==> config.mk <==
export PLATFORM = ihp-sg13g2
export DESIGN_NAME = dda_uart_streamer_flat
export DESIGN_NICKNAME = d
export VERILOG_FILES = /design/src/rtl/dda_uart_streamer_if.sv /design/src/rtl/dda_uart_streamer.sv /design/src/flat_wrapper.sv
export SDC_FILE = /design/constraint.sdc
export NUM_CORES = 1
export LEC_CHECK = 0
export ABC_CLOCK_PERIOD_IN_PS = 2600
export BUFFER_PORTS_ARGS = -buffer_cell sg13g2_buf_2
export CORE_UTILIZATION = 40
export DETAILED_ROUTE_END_ITERATION = 8
export HOLD_SLACK_MARGIN = 0.06
export PLACE_DENSITY = 0.7
export SETUP_SLACK_MARGIN = 0.4
export SYNTH_ARGS = -nofsm -noshare
export SYNTH_HDL_FRONTEND = slang
export SYNTH_SLANG_ARGS = --single-unit
export TNS_END_PERCENT = 30
==> constraint.sdc <==
create_clock -name clk -period 2.6 [get_ports clk]
set_input_delay 0.52 -clock clk [delete_from_list [all_inputs] [get_ports clk]]
set_output_delay 0.52 -clock clk [all_outputs]
set_load 0.05 [all_outputs]
==> src/rtl/dda_uart_streamer_if.sv <==
// Stream-side bundle for dda_uart_streamer.
//   master : the producer/observer side (DDA core + host capture), drives en/sample_valid/x/y
//   slave  : the streamer itself, drives tx/busy/frame_done/overrun_cnt
// Signals:
//   en, sample_valid  stream enable and 1-cycle new-sample strobe
//   x, y              DDA state words (posit, N bits)
//   tx                UART serial out, idle high
//   busy              frame in progress
//   frame_done        1-cycle pulse after the final stop bit
//   overrun_cnt       saturating count of triggers dropped while busy
interface dda_uart_streamer_if #(
  parameter int unsigned N = 16
);
  logic         en;
  logic         sample_valid;
  logic [N-1:0] x;
  logic [N-1:0] y;
  logic         tx;
  logic         busy;
  logic         frame_done;
  logic [7:0]   overrun_cnt;

  modport master (
    output en, sample_valid, x, y,
    input  tx, busy, frame_done, overrun_cnt
  );

  modport slave (
    input  en, sample_valid, x, y,
    output tx, busy, frame_done, overrun_cnt
  );
endinterface

==> src/rtl/dda_uart_streamer.sv <==
// Decimates the DDA x/y sample stream and ships one (x,y) snapshot per DECIM accepted
// samples as a back-to-back 8N1 UART frame: x[15:8], x[7:0], y[15:8], y[7:0].
// Optional macro STREAM_CHECKSUM_EN appends a 5th byte, the XOR of the four payload bytes.
// Ports:
//   clk      clock
//   rst_n    asynchronous reset, active low (aborts any frame, tx forced high)
//   io_strm  slave modport of dda_uart_streamer_if (en/sample_valid/x/y in,
//            tx/busy/frame_done/overrun_cnt out)
module dda_uart_streamer #(
  parameter int unsigned N         = 16,
  parameter int unsigned CLK_FREQ  = 12000000,
  parameter int unsigned BAUD_RATE = 9600,
  parameter int unsigned DECIM     = 256
) (
  input  logic                clk,
  input  logic                rst_n,
  dda_uart_streamer_if.slave  io_strm
);

  localparam int unsigned CLKS_PER_BIT = CLK_FREQ / BAUD_RATE;
  localparam int unsigned TW = (CLKS_PER_BIT > 1) ? $clog2(CLKS_PER_BIT) : 1;
  localparam int unsigned DW = (DECIM > 1) ? $clog2(DECIM) : 1;
`ifdef STREAM_CHECKSUM_EN
  localparam logic [2:0] LastByte = 3'd4;
`else
  localparam logic [2:0] LastByte = 3'd3;
`endif

  typedef enum logic [2:0] {StIdle, StStart, StData, StStop, StDone} state_e;

  state_e         r_state, w_state_nxt;
  logic [TW-1:0]  r_timer, w_timer_nxt;
  logic [2:0]     r_bit, w_bit_nxt;
  logic [2:0]     r_byte, w_byte_nxt;
  logic [2*N-1:0] r_shadow, w_shadow_nxt;
  logic [DW-1:0]  r_dec, w_dec_nxt;
  logic [7:0]     r_ovr, w_ovr_nxt;
  logic           r_tx, w_tx_nxt;

  logic           w_trigger;
  logic           w_busy;
  logic           w_bit_end;
  logic [7:0]     w_byte_val;

  assign w_trigger = io_strm.en && io_strm.sample_valid && (r_dec == DW'(DECIM - 1));
  assign w_busy    = (r_state == StStart) || (r_state == StData) || (r_state == StStop);
  assign w_bit_end = (r_timer == TW'(CLKS_PER_BIT - 1));

  always_ff @(posedge clk or negedge rst_n) begin
    if (!rst_n) begin
      r_state  <= StIdle;
      r_timer  <= '0;
      r_bit    <= '0;
      r_byte   <= '0;
      r_shadow <= '0;
      r_dec    <= '0;
      r_ovr    <= '0;
      r_tx     <= 1'b1;
    end else begin
      r_state  <= w_state_nxt;
      r_timer  <= w_timer_nxt;
      r_bit    <= w_bit_nxt;
      r_byte   <= w_byte_nxt;
      r_shadow <= w_shadow_nxt;
      r_dec    <= w_dec_nxt;
      r_ovr    <= w_ovr_nxt;
      r_tx     <= w_tx_nxt;
    end
  end

  always_comb begin
    w_state_nxt  = r_state;
    w_timer_nxt  = r_timer;
    w_bit_nxt    = r_bit;
    w_byte_nxt   = r_byte;
    w_shadow_nxt = r_shadow;
    w_dec_nxt    = r_dec;
    w_ovr_nxt    = r_ovr;
    w_byte_val   = 8'h00;
    w_tx_nxt     = 1'b1;

    // Decimation counter: cleared while disabled, wraps on every trigger.
    if (!io_strm.en) begin
      w_dec_nxt = '0;
    end else if (io_strm.sample_valid) begin
      w_dec_nxt = w_trigger ? '0 : r_dec + DW'(1);
    end

    if (w_trigger && w_busy && (r_ovr != 8'hFF)) begin
      w_ovr_nxt = r_ovr + 8'd1;
    end

    unique case (r_state)
      StIdle, StDone: begin
        w_state_nxt = StIdle;
        if (w_trigger) begin
          w_state_nxt  = StStart;
          w_timer_nxt  = '0;
          w_bit_nxt    = '0;
          w_byte_nxt   = '0;
          w_shadow_nxt = {io_strm.x, io_strm.y};
        end
      end
      StStart: begin
        w_timer_nxt = r_timer + TW'(1);
        if (w_bit_end) begin
          w_timer_nxt = '0;
          w_bit_nxt   = '0;
          w_state_nxt = StData;
        end
      end
      StData: begin
        w_timer_nxt = r_timer + TW'(1);
        if (w_bit_end) begin
          w_timer_nxt = '0;
          if (r_bit == 3'd7) begin
            w_state_nxt = StStop;
          end else begin
            w_bit_nxt = r_bit + 3'd1;
          end
        end
      end
      StStop: begin
        w_timer_nxt = r_timer + TW'(1);
        if (w_bit_end) begin
          w_timer_nxt = '0;
          if (r_byte == LastByte) begin
            w_state_nxt = StDone;
          end else begin
            w_byte_nxt  = r_byte + 3'd1;
            w_state_nxt = StStart;
          end
        end
      end
      default: w_state_nxt = StIdle;
    endcase

    // tx is registered from next-state values so the pin is glitch-free and the start bit
    // appears on the trigger edge itself.
    case (w_byte_nxt)
      3'd0:    w_byte_val = w_shadow_nxt[2*N-1 -: 8];
      3'd1:    w_byte_val = w_shadow_nxt[2*N-9 -: 8];
      3'd2:    w_byte_val = w_shadow_nxt[N-1 -: 8];
      3'd3:    w_byte_val = w_shadow_nxt[N-9 -: 8];
`ifdef STREAM_CHECKSUM_EN
      3'd4:    w_byte_val = w_shadow_nxt[2*N-1 -: 8] ^ w_shadow_nxt[2*N-9 -: 8]
                          ^ w_shadow_nxt[N-1 -: 8]   ^ w_shadow_nxt[N-9 -: 8];
`endif
      default: w_byte_val = 8'h00;
    endcase

    unique case (w_state_nxt)
      StStart: w_tx_nxt = 1'b0;
      StData:  w_tx_nxt = w_byte_val[w_bit_nxt];
      default: w_tx_nxt = 1'b1;
    endcase
  end

  assign io_strm.tx          = r_tx;
  assign io_strm.busy        = w_busy;
  assign io_strm.frame_done  = (r_state == StDone);
  assign io_strm.overrun_cnt = r_ovr;

endmodule
==> src/flat_wrapper.sv <==
// flat-port wrapper written by rule: the top's interface ports become plain ports
module dda_uart_streamer_flat 
#(
  parameter int unsigned N         = 16,
  parameter int unsigned CLK_FREQ  = 12000000,
  parameter int unsigned BAUD_RATE = 9600,
  parameter int unsigned DECIM     = 256
)
  (clk, rst_n, io_strm_en, io_strm_sample_valid, io_strm_x, io_strm_y, io_strm_tx, io_strm_busy, io_strm_frame_done, io_strm_overrun_cnt);
  dda_uart_streamer_if #(.N(N)) io_strm_i ();
  input  logic clk;
  input  logic rst_n;
  input wire logic [$bits(io_strm_i.en)-1:0] io_strm_en;
  input wire logic [$bits(io_strm_i.sample_valid)-1:0] io_strm_sample_valid;
  input wire logic [$bits(io_strm_i.x)-1:0] io_strm_x;
  input wire logic [$bits(io_strm_i.y)-1:0] io_strm_y;
  output wire logic [$bits(io_strm_i.tx)-1:0] io_strm_tx;
  output wire logic [$bits(io_strm_i.busy)-1:0] io_strm_busy;
  output wire logic [$bits(io_strm_i.frame_done)-1:0] io_strm_frame_done;
  output wire logic [$bits(io_strm_i.overrun_cnt)-1:0] io_strm_overrun_cnt;
  assign io_strm_i.en = io_strm_en;
  assign io_strm_i.sample_valid = io_strm_sample_valid;
  assign io_strm_i.x = io_strm_x;
  assign io_strm_i.y = io_strm_y;
  assign io_strm_tx = io_strm_i.tx;
  assign io_strm_busy = io_strm_i.busy;
  assign io_strm_frame_done = io_strm_i.frame_done;
  assign io_strm_overrun_cnt = io_strm_i.overrun_cnt;
  dda_uart_streamer #(.N(N), .CLK_FREQ(CLK_FREQ), .BAUD_RATE(BAUD_RATE), .DECIM(DECIM)) u_core (.clk(clk), .rst_n(rst_n), .io_strm(io_strm_i));
endmodule
* Yosys cells after proc, flatten, opt, wreduce, memory -nomap -nowiden *
Index checks and enable logic that the tools add are counted.

operators by class
  equality and inequality tests = 16
  multiplexer cells = 28
  add/subtract/negate cells = 5
  reduce and logical (&&, ||, !) cells = 12
  order comparisons = 1

operators with widths
  kind                                                                   number
  32-bit 2-to-1 mux                                                      2
  3-bit 2-to-1 mux                                                       12
  8-bit case mux with 4 select lines                                     1
  8-bit 2-to-1 mux                                                       3
  11-bit 2-to-1 mux                                                      2
  11-bit case mux with 2 select lines                                    1
  3-bit by 2-bit equality test with 1-bit output, second input constant  6
  8-bit by 1-bit adder with 8-bit output, second input constant          2
  3-bit case mux with 4 select lines                                     1
  11-bit by 1-bit adder with 11-bit output, second input constant        1
  11-bit equality test, second input constant                            1
  3-bit by 1-bit equality test with 1-bit output, second input constant  3
  3-bit case mux with 3 select lines                                     1
  8-bit equality test, second input constant                             1
  8-bit != test, second input constant                                   1
  3-bit by 1-bit adder with 3-bit output, second input constant          2
  3-bit equality test, second input constant                             2
  3-bit logical NOT                                                      2
  3-bit case mux with 2 select lines                                     1
  1-bit logical AND                                                      4
  3-bit by 4-bit < comparator with 1-bit output, second input constant   1
  2-bit by 1-bit != test with 1-bit output, second input constant        2
  1-bit binary-select mux with 3-bit select                              1
  3-bit OR reduction                                                     1
  6 further kinds                                                        8

storage, ports and cells
  bits in registers = 69
  output and inout bits = 11

* Longest topological paths before layout *
Gate-level depths: netlist of the first run.

  word-level depth = 9
  depth in mapped cells = 12
  gate-level depth less buffers = 9

* Worst setup path before layout of the first run *
OpenSTA, ideal clock, no wires.

  path kind = input port to flip-flop
  start point = input io_strm_sample_valid
  end point = register u_core.r_tx, in the netlist u_core.io_strm.tx
  library setup time = 120 ps
  arrival time = 1858 ps
  path buffers = 3
  slack = 622 ps
  stages on the path = 10
  path through = nand4_1 nor4_2 buf_8 buf_4 buf_2 mux2_1 nand2b_1 nand4_1 nand4_1 and4_1

on the way
  elaborated cells on any way between the ends = 20
  classes of those cells = eq/ne: 5; mux: 12; reduce/logical: 3

RTL lines
  element                                    line                      RTL
  start, declared                            flat_wrapper.sv:14        input wire logic [$bits(io_strm_i.sample_valid)-1:0] io_strm_sample_valid;
  1-bit logical AND (2 in series)            dda_uart_streamer.sv:45   assign w_trigger = io_strm.en && io_strm.sample_valid && (r_dec == DW'(DECIM - 1));
  32-bit 2-to-1 mux                          dda_uart_streamer.sv:96   if (w_trigger) begin
  32-bit 2-to-1 mux                          dda_uart_streamer.sv:93   unique case (r_state)
  via u_core.w_shadow_nxt[12]                dda_uart_streamer.sv:35   logic [2*N-1:0] r_shadow, w_shadow_nxt;
  8-bit case mux with 4 select lines         dda_uart_streamer.sv:140  case (w_byte_nxt)
  1-bit binary-select mux with 3-bit select  dda_uart_streamer.sv:154  StData: w_tx_nxt = w_byte_val[w_bit_nxt];
  1-bit 2-to-1 mux (implied by the code)     dda_uart_streamer.sv:154
  1-bit case mux with 2 select lines         dda_uart_streamer.sv:152  unique case (w_state_nxt)
  end signal, assigned                       dda_uart_streamer.sv:67   r_tx <= w_tx_nxt;
  end, declared                              dda_uart_streamer.sv:38   logic r_tx, w_tx_nxt;

The timed path passes the listed nets, and every way through them passes these cells. The select of a mux whose other input is x is not followed.
A chain may end at the register's enable or synchronous reset.

* Final worst setup path of the first run *
  start point = register u_core.r_dec[5]
  end point = register u_core.r_tx, in the netlist u_core.io_strm.tx

on the way
  elaborated cells on any way between the ends = 20
  classes of those cells = eq/ne: 6; mux: 12; reduce/logical: 2

RTL lines
  element                                    line                      RTL
  start, declared                            dda_uart_streamer.sv:36   logic [DW-1:0] r_dec, w_dec_nxt;
  start signal, assigned                     dda_uart_streamer.sv:65   r_dec <= w_dec_nxt;
  8-bit equality test                        dda_uart_streamer.sv:45
  1-bit logical AND                          dda_uart_streamer.sv:45
  32-bit 2-to-1 mux                          dda_uart_streamer.sv:96
  32-bit 2-to-1 mux                          dda_uart_streamer.sv:93
  via u_core.w_shadow_nxt[12]                dda_uart_streamer.sv:35
  8-bit case mux with 4 select lines         dda_uart_streamer.sv:140
  1-bit binary-select mux with 3-bit select  dda_uart_streamer.sv:154
  1-bit 2-to-1 mux (implied by the code)     dda_uart_streamer.sv:154
  1-bit case mux with 2 select lines         dda_uart_streamer.sv:152

The timed path passes the listed nets, and every way through them passes these cells. The select of a mux whose other input is x is not followed.

==> results of run 1 <==
==> state kept, by name (all words and copies together), names as in the netlist <==
signal / flops
u_core.io_strm.overrun_cnt: 8
u_core.r_state: 3
u_core.r_shadow: 32
u_core.r_timer: 11
u_core.r_byte: 3
u_core.io_strm.tx: 1
u_core.r_bit: 3
u_core.r_dec: 8
==> layout make-up <==
cell class / instances / share of cell area
repair buffers: 74 / 0.0887
clock inverters: 11 / 0.00822
inverters: 14 / 0.0105
multi-input cells: 254 / 0.375
flip-flops and latches: 69 / 0.464
clock buffers: 17 / 0.0538
==> how the worst max path moves through the flow <==
| stage | start | endpoint | slack, ns | cells after the start |
|---|---|---|---|---|
| floorplan | io_strm_sample_valid | u_core.io_strm.tx | 0.62 | 10 |
| global placement | io_strm_sample_valid | u_core.io_strm.tx | 0.35 | 12 |
| detailed placement | io_strm_sample_valid | u_core.io_strm.tx | 0.29 | 12 |
| CTS | u_core.r_timer[0] | u_core.io_strm.tx | 0.57 | 9 |
| global route | u_core.r_timer[0] | u_core.io_strm.tx | 0.47 | 9 |
| finish | u_core.r_dec[5] | u_core.io_strm.tx | 0.62 | 11 |
==> through the flow <==
stage | hold WS (ns) | instances | instance area (um2) | worst slack, ns
finish | 0.289 | 439 | 7280 | 0.622
global placement | 0.280 | 408 | 6800 | 0.346
floorplan | 0.269 | 348 | 6310 | 0.622
CTS | 0.298 | 436 | 7260 | 0.568
global route | 0.318 | 439 | 7280 | 0.475
detailed placement | 0.289 | 408 | 6800 | 0.295
==> cell usage in the layout, fill, tap and decap left out, types with 10 or more instances in the layout <==
| cell type | count |
|---|---|
| xnor2_1 | 14 |
| and2_1 | 15 |
| a21oi_1 | 17 |
| buf_1 | 22 |
| buf_2 | 51 |
| nor2_1 | 29 |
| nand2_1 | 19 |
| nor2b_1 | 14 |
| buf_8 | 17 |
| mux2_1 | 25 |
| o21ai_1 | 22 |
| nand3_1 | 18 |
| nand2b_1 | 17 |
| inv_1 | 25 |
| dfrbpq_1 | 69 |
| nand4_1 | 11 |
| a22oi_1 | 10 |
==> critical path, stage by stage (launching register included) <==
cell and delay, ns:
dfrbpq_1 0.22, nand4_1 0.22, nor4_2 0.24, buf_2 0.19, buf_8 0.11, buf_1 0.13
buf_2 0.16, mux2_1 0.19, nand2b_1 0.05, nand4_1 0.13, nand4_1 0.08, and4_1 0.15
==> synth_stat cells <==
| master | count |
|---|---|
| dfrbpq_1 | 69 |
| nor2_1 | 29 |
| mux2_1 | 25 |
| o21ai_1 | 22 |
| nand2_1 | 19 |
| nand3_1 | 18 |
| a21oi_1 | 17 |
| nand2b_1 | 17 |
| and2_1 | 15 |
| inv_1 | 14 |
| nor2b_1 | 14 |
| xnor2_1 | 14 |
| nand4_1 | 11 |
| a22oi_1 | 10 |
| nor3_1 | 8 |
| a21o_1 | 6 |
| buf_1 | 6 |
| or2_1 | 5 |
| a221oi_1 | 4 |
| and4_1 | 4 |
| nand3b_1 | 3 |
| xor2_1 | 3 |
| buf_2 | 2 |
| buf_8 | 2 |
| nor4_1 | 2 |
| nor4_2 | 2 |
| or3_1 | 2 |
| and3_1 | 1 |
| buf_4 | 1 |
| mux4_1 | 1 |
| nand2b_2 | 1 |
| nor2_2 | 1 |
==> power by group through the flow <==
| stage | logic, mW | registers, mW | clock network [mW] |
|---|---|---|---|
| floorplan | 0.00368 | 1.43 | 0 |
| global placement | 0.0399 | 1.43 | 0 |
| detailed placement | 0.0404 | 1.43 | 0 |
| CTS | 0.0405 | 1.42 | 0.793 |
| global route | 0.0446 | 1.41 | 0.839 |
| finish | 0.0396 | 1.42 | 0.774 |
==> metal layers <==
metal | global-route usage | vias to the layer above | wire length [um]
Metal5 | 0 | - | 0
Metal4 | 0 | 0 | 220
Metal3 | 0.0983 | 47 | 5100
Metal2 | 0.148 | 1229 | 5570
Metal1 | - | 1446 | -
==> cell families (layout without fill, tap and decap cells) <==
kind of cell,Yosys count,count (layout),share of synthesized area
AOI/OAI and AO/OA,59,59,0.0946
muxes,26,26,0.0780
and+or+nand+nor,152,152,0.221
xor gates and xnor gates,17,17,0.0391
DFF,69,69,0.536
buffers and inverters,25,116,0.0316
==> flow_metrics.env, run 1 <==
export IMPL_antenna_left=0
export IMPL_yosys_top_cells_area="dfrbpq_1, mux2_1, nor2_1"
export IMPL_antenna_found_initial=0
export IMPL_vdd_drop_max_mv=3.68
export IMPL_htree_levels=4
export IMPL_layout_drive_gt1_share=0.166
export IMPL_avgSynthCellArea_um2=18.1
export IMPL_outcome="complete, but fails checks"
export IMPL_hold_buffers=0
export IMPL_hp_start="u_core.io_strm.overrun_cnt[3]"
export IMPL_grt_start_max_net_pins=17
export IMPL_reg2reg_from="u_core.r_dec[5]"
export IMPL_die_h_um=161
export IMPL_area_delta_synth_final_pct=15.4
export IMPL_fin_crit_ns=1.98
export IMPL_regArea_um2=3380
export IMPL_power_density_nw_per_um2=306
export IMPL_maxCapViolCount=0
export IMPL_cts_num_sinks=69
export IMPL_r2r_cells=11
export IMPL_power_frac_seq=0.635
export IMPL_min_path_type="reg2reg"
export IMPL_rows=32
export IMPL_core_um2=15200
export IMPL_syn_num_nets=384
export IMPL_io_pins=47
export IMPL_grt_pass1_vias=2775
export IMPL_first_pass_iters=4
export IMPL_seq_area_frac_synth=0.536
export IMPL_setup_violations=0
export IMPL_track_usage=0.0601
export IMPL_clockPowerShare=0.347
export IMPL_cts_resized=0
export IMPL_nets=466
export IMPL_setup_tns_ns=0
export IMPL_worstSkewPairLatency_ns=0.33
export IMPL_p_comb_frac=0.018
export IMPL_max_freq_mhz=505
export IMPL_internal_power_mw=1.91
export IMPL_r2r_end="u_core.io_strm.tx"
export IMPL_n_antenna_cell=0
export IMPL_first_iter_violations=130
export IMPL_hold_viol_final=0
export IMPL_fin_crit_sh=0.761
export IMPL_hpwl_um=8230
export IMPL_cp_data_required_time_ns=2.81
export IMPL_power_mw=2.23
export IMPL_yosys_warnings=1
export IMPL_ys_types=32
export IMPL_cts_tree="built"
export IMPL_viasPerCell=6.20
export IMPL_maxSlewViolCount=0
export IMPL_root_buffer="buf_4"
export IMPL_hold_end="u_core.io_strm.overrun_cnt[3]"
export IMPL_crit_type="reg2reg"
export IMPL_final_core_util=0.480
export IMPL_yosys_register_bits=69
export IMPL_wl_um=10900
export IMPL_synth_top_cell_area_share=0.536
export IMPL_drc=0
export IMPL_p_switching_mw=0.321
export IMPL_worstPathMaxFanout=7
export IMPL_violations="max-fanout violations"
export IMPL_rsz0062_at_grt="no"
export IMPL_dieArea_um2=25800
export IMPL_start_kind="flip-flop"
export IMPL_cts_clk_slew_worst_paths_ns=0.03
export IMPL_vias=2722
export IMPL_port_buffers=46
export IMPL_grt_pass1_wl_um=17600
export IMPL_slew_limit_headroom=0.847
export IMPL_wire_per_inst_um=24.8
export IMPL_grt_overflow_total=0
export IMPL_gp_congestion=0.506
export IMPL_fin_skew_ns=0.00709
export IMPL_min_path_cells=1
export IMPL_drv_fanout=1
export IMPL_ff2ff_setup_slack_ns=0.62
export IMPL_fillCellCount=864
export IMPL_synthCells=348
export IMPL_syn_area_um2=6310
export IMPL_tapCellCount=0
export IMPL_multi_input_comb_area_um2=2730
export IMPL_die_w_um=161
export IMPL_clockBufferDepth=2
export IMPL_switching_share=0.144
export IMPL_crit_path_end_kind="flip-flop"
export IMPL_tightest_slew_ns=0.384
export IMPL_critical_path_arrival_ns=2.19
export IMPL_synth_largest_area_cell="dfrbpq_1"
export IMPL_cts_setup_buffers=0
export IMPL_power_leakage_nw=533
export IMPL_cts_made_buffers=17
export IMPL_start_util=0.416
Power figures use the tool's default switching activity.
==> inputs of run 2 (changes only) <==
--- a/config.mk
+++ b/config.mk
@@ -5,12 +5,12 @@
 export SDC_FILE = /design/constraint.sdc
 export NUM_CORES = 1
 export LEC_CHECK = 0
-export ABC_CLOCK_PERIOD_IN_PS = 2600
+export ABC_CLOCK_PERIOD_IN_PS = 1800
 export BUFFER_PORTS_ARGS = -buffer_cell sg13g2_buf_2
 export CORE_UTILIZATION = 40
 export DETAILED_ROUTE_END_ITERATION = 8
 export HOLD_SLACK_MARGIN = 0.06
-export PLACE_DENSITY = 0.7
+export PLACE_DENSITY = 0.72
 export SETUP_SLACK_MARGIN = 0.4
 export SYNTH_ARGS = -nofsm -noshare
 export SYNTH_HDL_FRONTEND = slang
==> constraint.sdc (replaced) <==
create_clock -name clk -period 1.8 [get_ports clk]
set_input_delay 0.36 -clock clk [delete_from_list [all_inputs] [get_ports clk]]
set_output_delay 0.36 -clock clk [all_outputs]
set_load 0.05 [all_outputs]
==> flow_metrics.env, run 2 (synthesized netlist as in run 1, its figures left out) <==
export IMPL_outcome="complete, but fails checks"
export IMPL_violations="max-fanout violations"
export IMPL_maxSlewViolCount=0
export IMPL_regMostFlops="u_core.r_shadow"
export IMPL_root_buffer="buf_4"
export IMPL_first_pass_iters=4
export IMPL_gp_congestion=0.520
export IMPL_power_mw=3.23
export IMPL_worstPathMaxFanout=7
export IMPL_wl_um=12400
export IMPL_final_common_cell="buf_1"
export IMPL_crit_buf_inv=3
export IMPL_area_delta_synth_final_pct=28.5
export IMPL_core_um2=15200
export IMPL_final_core_util=0.535
export IMPL_regArea_um2=3400
export IMPL_grt_overflow_total=0
export IMPL_grt_pass1_wl_um=19400
export IMPL_hpwl_um=8910
export IMPL_hold_buffers=0
export IMPL_io_pins=47
export IMPL_fin_skew_ns=0.00563
export IMPL_hold_viol_final=0
export IMPL_layout_common_cells="buf_1, buf_2, dfrbpq_1, mux2_1, inv_1"
export IMPL_cts_num_sinks=69
export IMPL_nets=547
export IMPL_reg_top3="u_core.r_shadow: 32 flops, u_core.r_timer: 11 flops"
export IMPL_crit_type="reg2reg"
export IMPL_htree_levels=4
export IMPL_fin_crit_ns=1.61
export IMPL_start_util=0.416
export IMPL_clockBufferDepth=2
export IMPL_drc=0
export IMPL_die_h_um=161
export IMPL_maxCapViolCount=0
export IMPL_tapCellCount=0
export IMPL_vdd_drop_max_mv=5.57
export IMPL_drv_fanout=1
export IMPL_rows=32
export IMPL_fillCellCount=832
export IMPL_power_density_nw_per_um2=399
export IMPL_antenna_found_initial=0
export IMPL_largest_register_ffs=32
export IMPL_port_buffers=46
export IMPL_die_w_um=161
export IMPL_cts_tree="built"
export IMPL_slowest_delay_ns=0.19
export IMPL_setup_violations=0
export IMPL_multi_input_comb_area_um2=2820
export IMPL_path_cells="nor2b_2 -> nand4_1 -> buf_2 -> nor4_2 -> a221oi_1 -> buf_2 -> buf_1 -> nand2b_1 -> and2_1 -> a22oi_1 -> nand3_1 -> and4_1"
export IMPL_path_common_cell="buf_2"
export IMPL_wire_per_inst_um=23.8
export IMPL_min_path_type="in2reg"
export IMPL_fin_crit_sh=0.892
export IMPL_grt_pass1_vias=3117
export IMPL_tightest_slew_ns=0.272
export IMPL_critical_path_arrival_ns=1.83
export IMPL_instances_no_fill=520
export IMPL_first_iter_violations=181
export IMPL_worstSkewPairLatency_ns=0.34
export IMPL_max_freq_mhz=623
export IMPL_crit_path_end_kind="flip-flop"
export IMPL_dpl_cell_count=449
export IMPL_cp_data_required_time_ns=2.02
export IMPL_cp_top_family="simple AND/OR/NAND/NOR gates"
export IMPL_power_leakage_nw=494
export IMPL_cts_clk_slew_worst_paths_ns=0.03
export IMPL_dieArea_um2=25800
export IMPL_layout_drive_gt1_share=0.240
export IMPL_rsz0062_at_grt="yes"
export IMPL_viasPerCell=5.92
export IMPL_cts_made_buffers=17
export IMPL_timing_hold_ws_ns=0.211
export IMPL_antenna_left=0
export IMPL_start_kind="flip-flop"
export IMPL_crit_slowest_cell="dfrbpq_1"
export IMPL_track_usage=0.0650
export IMPL_vias=3077
export IMPL_grt_start_max_net_pins=17
export IMPL_n_antenna_cell=0
export IMPL_slew_limit_headroom=0.891
run 2: cell count changes in the layout (fill, tap and decap cells not counted), moves of 8 or more:
cell and change:
dfrbpq_1 -9, buf_1 +61, dfrbpq_2 +9, buf_2 +12
nor2_2 +8, nor2_1 -8
run 2: stage by stage:
stage / setup TNS, ns / instance area (um2) / worst slack, ns
6_report: 0 / 8100 / 0.194
5_1_grt: 0 / 8100 / 0.0482
3_5_place_dp: -0.0499 / 7110 / -0.0499
4_1_cts: 0 / 7830 / 0.196
3_3_place_gp: -0.0180 / 7110 / -0.0180
2_1_floorplan: 0 / 6330 / 0.0646
run 2: worst paths after layout:
kind                                          startpoint                             to  slack, ns  cells after the start
max                                    u_core.r_timer[0]              u_core.io_strm.tx       0.19                     12
min                                         io_strm_x[2]            u_core.r_shadow[18]       0.21                      2
max reg2reg                            u_core.r_timer[0]              u_core.io_strm.tx       0.19                     12
min reg2reg                u_core.io_strm.overrun_cnt[3]  u_core.io_strm.overrun_cnt[3]       0.29                      1
max in group asynchronous                          rst_n            u_core.r_shadow[20]       1.09                      3
min in group asynchronous                          rst_n            u_core.r_shadow[18]       0.41                      2
run 2: worst register-to-register path, stage by stage (launching register included):
cell      delay (ns)
dfrbpq_1        0.19
nor2b_2         0.13
nand4_1         0.14
buf_2           0.15
nor4_2          0.16
a221oi_1        0.10
buf_2           0.12
buf_1           0.09
nand2b_1        0.09
and2_1          0.08
a22oi_1         0.08
nand3_1         0.08
and4_1          0.10
run 2: area by class of cell:
type	instances	share of cell area
flip-flops and latches	69	0.419
multi-input cells	254	0.347
repair buffers	155	0.168
clock buffers	17	0.0484
inverters	14	0.0101
clock inverters	11	0.00739
run 2: where the power goes:
group	internal, mW	switching, mW	total [mW]
combinational	0.0297	0.0351	0.0649
clock	0.688	0.437	1.12
sequential	2.04	0.00134	2.04
run 2: routing by layer:
metal / vias to the layer above / global-route usage / wire, um
Metal1: 1612 / - / -
Metal2: 1389 / 0.161 / 6640
Metal3: 76 / 0.105 / 5350
Metal4: 0 / 0 / 360
Metal5: - / 0 / 0
run 2: what timing repair did:
item	in CTS	in global routing
pin swaps	7	14
setup buffers	22	21
resized for setup	30	31
endpoints found under the setup margin	19	27
hold endpoints to repair	0	0
==> inputs of run 3 (changes only) <==
--- a/config.mk
+++ b/config.mk
@@ -10,7 +10,6 @@
 export CORE_UTILIZATION = 40
 export DETAILED_ROUTE_END_ITERATION = 8
 export HOLD_SLACK_MARGIN = 0.06
-export PLACE_DENSITY = 0.72
 export SETUP_SLACK_MARGIN = 0.4
 export SYNTH_ARGS = -nofsm -noshare
 export SYNTH_HDL_FRONTEND = slang
==> flow_metrics.env, run 3 (synthesized netlist as in run 1, its figures left out) <==
export IMPL_tapCellCount=0
export IMPL_critical_path_arrival_ns=1.82
export IMPL_hp_start="io_strm_x[7]"
export IMPL_nets=528
export IMPL_dieArea_um2=25800
export IMPL_min_path_type="in2reg"
export IMPL_wl_metal2_um=6570
export IMPL_clockBufferDepth=2
export IMPL_regMostFlops="u_core.r_shadow"
export IMPL_core_um2=15200
export IMPL_first_pass_iters=4
export IMPL_hold_viol_final=0
export IMPL_drv_fanout=1
export IMPL_fin_skew_ns=0.00740
export IMPL_power_density_nw_per_um2=402
export IMPL_root_buffer="buf_4"
export IMPL_grt_start_max_net_pins=17
export IMPL_max_freq_mhz=621
export IMPL_wl_um=12100
export IMPL_track_usage=0.0646
export IMPL_n_antenna_cell=0
export IMPL_cts_num_sinks=69
export IMPL_die_w_um=161
export IMPL_wire_per_inst_um=24.1
export IMPL_maxCapViolCount=0
export IMPL_grt_pass1_wl_um=19100
export IMPL_reg_top3="u_core.r_shadow: 32 flops, u_core.r_timer: 11 flops"
export IMPL_viasPerCell=5.82
export IMPL_cp_startpoint="u_core.r_timer[6]"
export IMPL_setup_violations=0
export IMPL_first_iter_violations=170
export IMPL_violations="max-fanout violations"
export IMPL_htree_levels=4
export IMPL_fillCellCount=866
export IMPL_worst_slack_ns=0.190
export IMPL_die_h_um=161
export IMPL_timing_hold_ws_ns=0.206
export IMPL_antenna_left=0
export IMPL_start_kind="flip-flop"
export IMPL_rsz0062_at_grt="yes"
export IMPL_vdd_drop_max_mv=8.42
export IMPL_area_delta_synth_final_pct=27.6
export IMPL_drc=0
export IMPL_cts_clk_slew_worst_paths_ns=0.03
export IMPL_cts_made_buffers=17
export IMPL_maxSlewViolCount=0
export IMPL_cts_tree="built"
export IMPL_cp_data_required_time_ns=2.01
export IMPL_reg2reg_from="u_core.r_timer[6]"
export IMPL_vias=2916
export IMPL_maxUsedRoutingLayer="Metal5"
export IMPL_start_util=0.416
export IMPL_crit_path_end_kind="flip-flop"
export IMPL_layout_common_cells="buf_2, buf_1, dfrbpq_1, nor2_1, mux2_1"
export IMPL_crit_type="reg2reg"
export IMPL_grt_overflow_total=0
export IMPL_final_common_cell="buf_2"
export IMPL_worstPathMaxFanout=6
export IMPL_fin_crit_sh=0.895
export IMPL_port_buffers=46
export IMPL_largest_register_ffs=32
export IMPL_dpl_cell_count=440
export IMPL_grt_pass1_vias=3061
export IMPL_rows=32
export IMPL_slew_limit_headroom=0.904
export IMPL_gp_congestion=0.505
export IMPL_antenna_found_initial=0
export IMPL_pre_cts_slack_ns=-0.0281
export IMPL_hpwl_um=8780
export IMPL_instances_no_fill=501
export IMPL_fin_crit_ns=1.61
export IMPL_dr_wl_metal3_um=5310
export IMPL_outcome="complete, but fails checks"
export IMPL_layout_drive_gt1_share=0.255
export IMPL_wl_metal4_um=170
export IMPL_io_pins=47
export IMPL_power_leakage_nw=492
export IMPL_worstSkewPairLatency_ns=0.34
export IMPL_tightest_slew_ns=0.240
==> run 3: layout make-up <==
cell class,instances,area [um2],share of cell area
Sequential cell,69,3400,0.423
Timing Repair Buffer,136,1290,0.161
Multi-Input combinational cell,254,2820,0.351
Clock inverter,11,59.9,0.00744
Clock buffer,17,392,0.0487
Inverter,14,78.0,0.00970
==> run 3: path summary, 6_finish.rpt <==
kind | cells past startpoint | endpoint | slack (ns)
min in group asynchronous | 1 | u_core.r_shadow[10] | 0.28
worst min-delay path | 2 | u_core.r_shadow[23] | 0.21
worst max-delay path | 11 | u_core.io_strm.tx | 0.19
worst max register to register | 11 | u_core.io_strm.tx | 0.19
max in group asynchronous | 3 | u_core.r_dec[1] | 0.99
worst min register to register | 1 | u_core.io_strm.overrun_cnt[3] | 0.28
==> run 3: worst max-delay path, cell delays in order, from the launching register on <==
cell,delay (ns)
dfrbpq_2,0.21
nand3b_1,0.14
buf_2,0.13
buf_1,0.11
nor3_1,0.17
o21ai_1,0.11
a21oi_1,0.11
a21oi_2,0.07
a21oi_1,0.09
nand4_1,0.11
nand4_1,0.08
and4_1,0.15
==> run 3: metal layers <==
| layer | up-vias | global-route usage |
|---|---|---|
| Metal1 | 1568 | - |
| Metal2 | 1307 | 0.162 |
| Metal3 | 39 | 0.103 |
| Metal4 | 2 | 0 |
| Metal5 | - | 0 |
==> run 3: power by group <==
part,switching (mW),internal (mW)
sequential,0.00141,2.04
clock,0.437,0.688
combinational,0.0346,0.0292
==> run 3: metrics by stage <==
step                utilization  power, mW  TNS, ns  cell area [um2]
global placement          0.469       2.12        0             7100
CTS                       0.518       3.26        0             7850
global route              0.531       3.34        0             8050
finish                    0.531       3.23        0             8050
detailed placement        0.469       2.13  -0.0281             7100
floorplan                     -       2.07        0             6330
==> run 3: what timing repair did <==
action / 4_1_cts / 5_1_grt
setup buffers: 24 / 9
hold buffers: 0 / 0
gates resized for setup: 33 / 23
gates cloned: 0 / 0
pin swaps: 16 / 17
setup endpoints to repair: 20 / 29
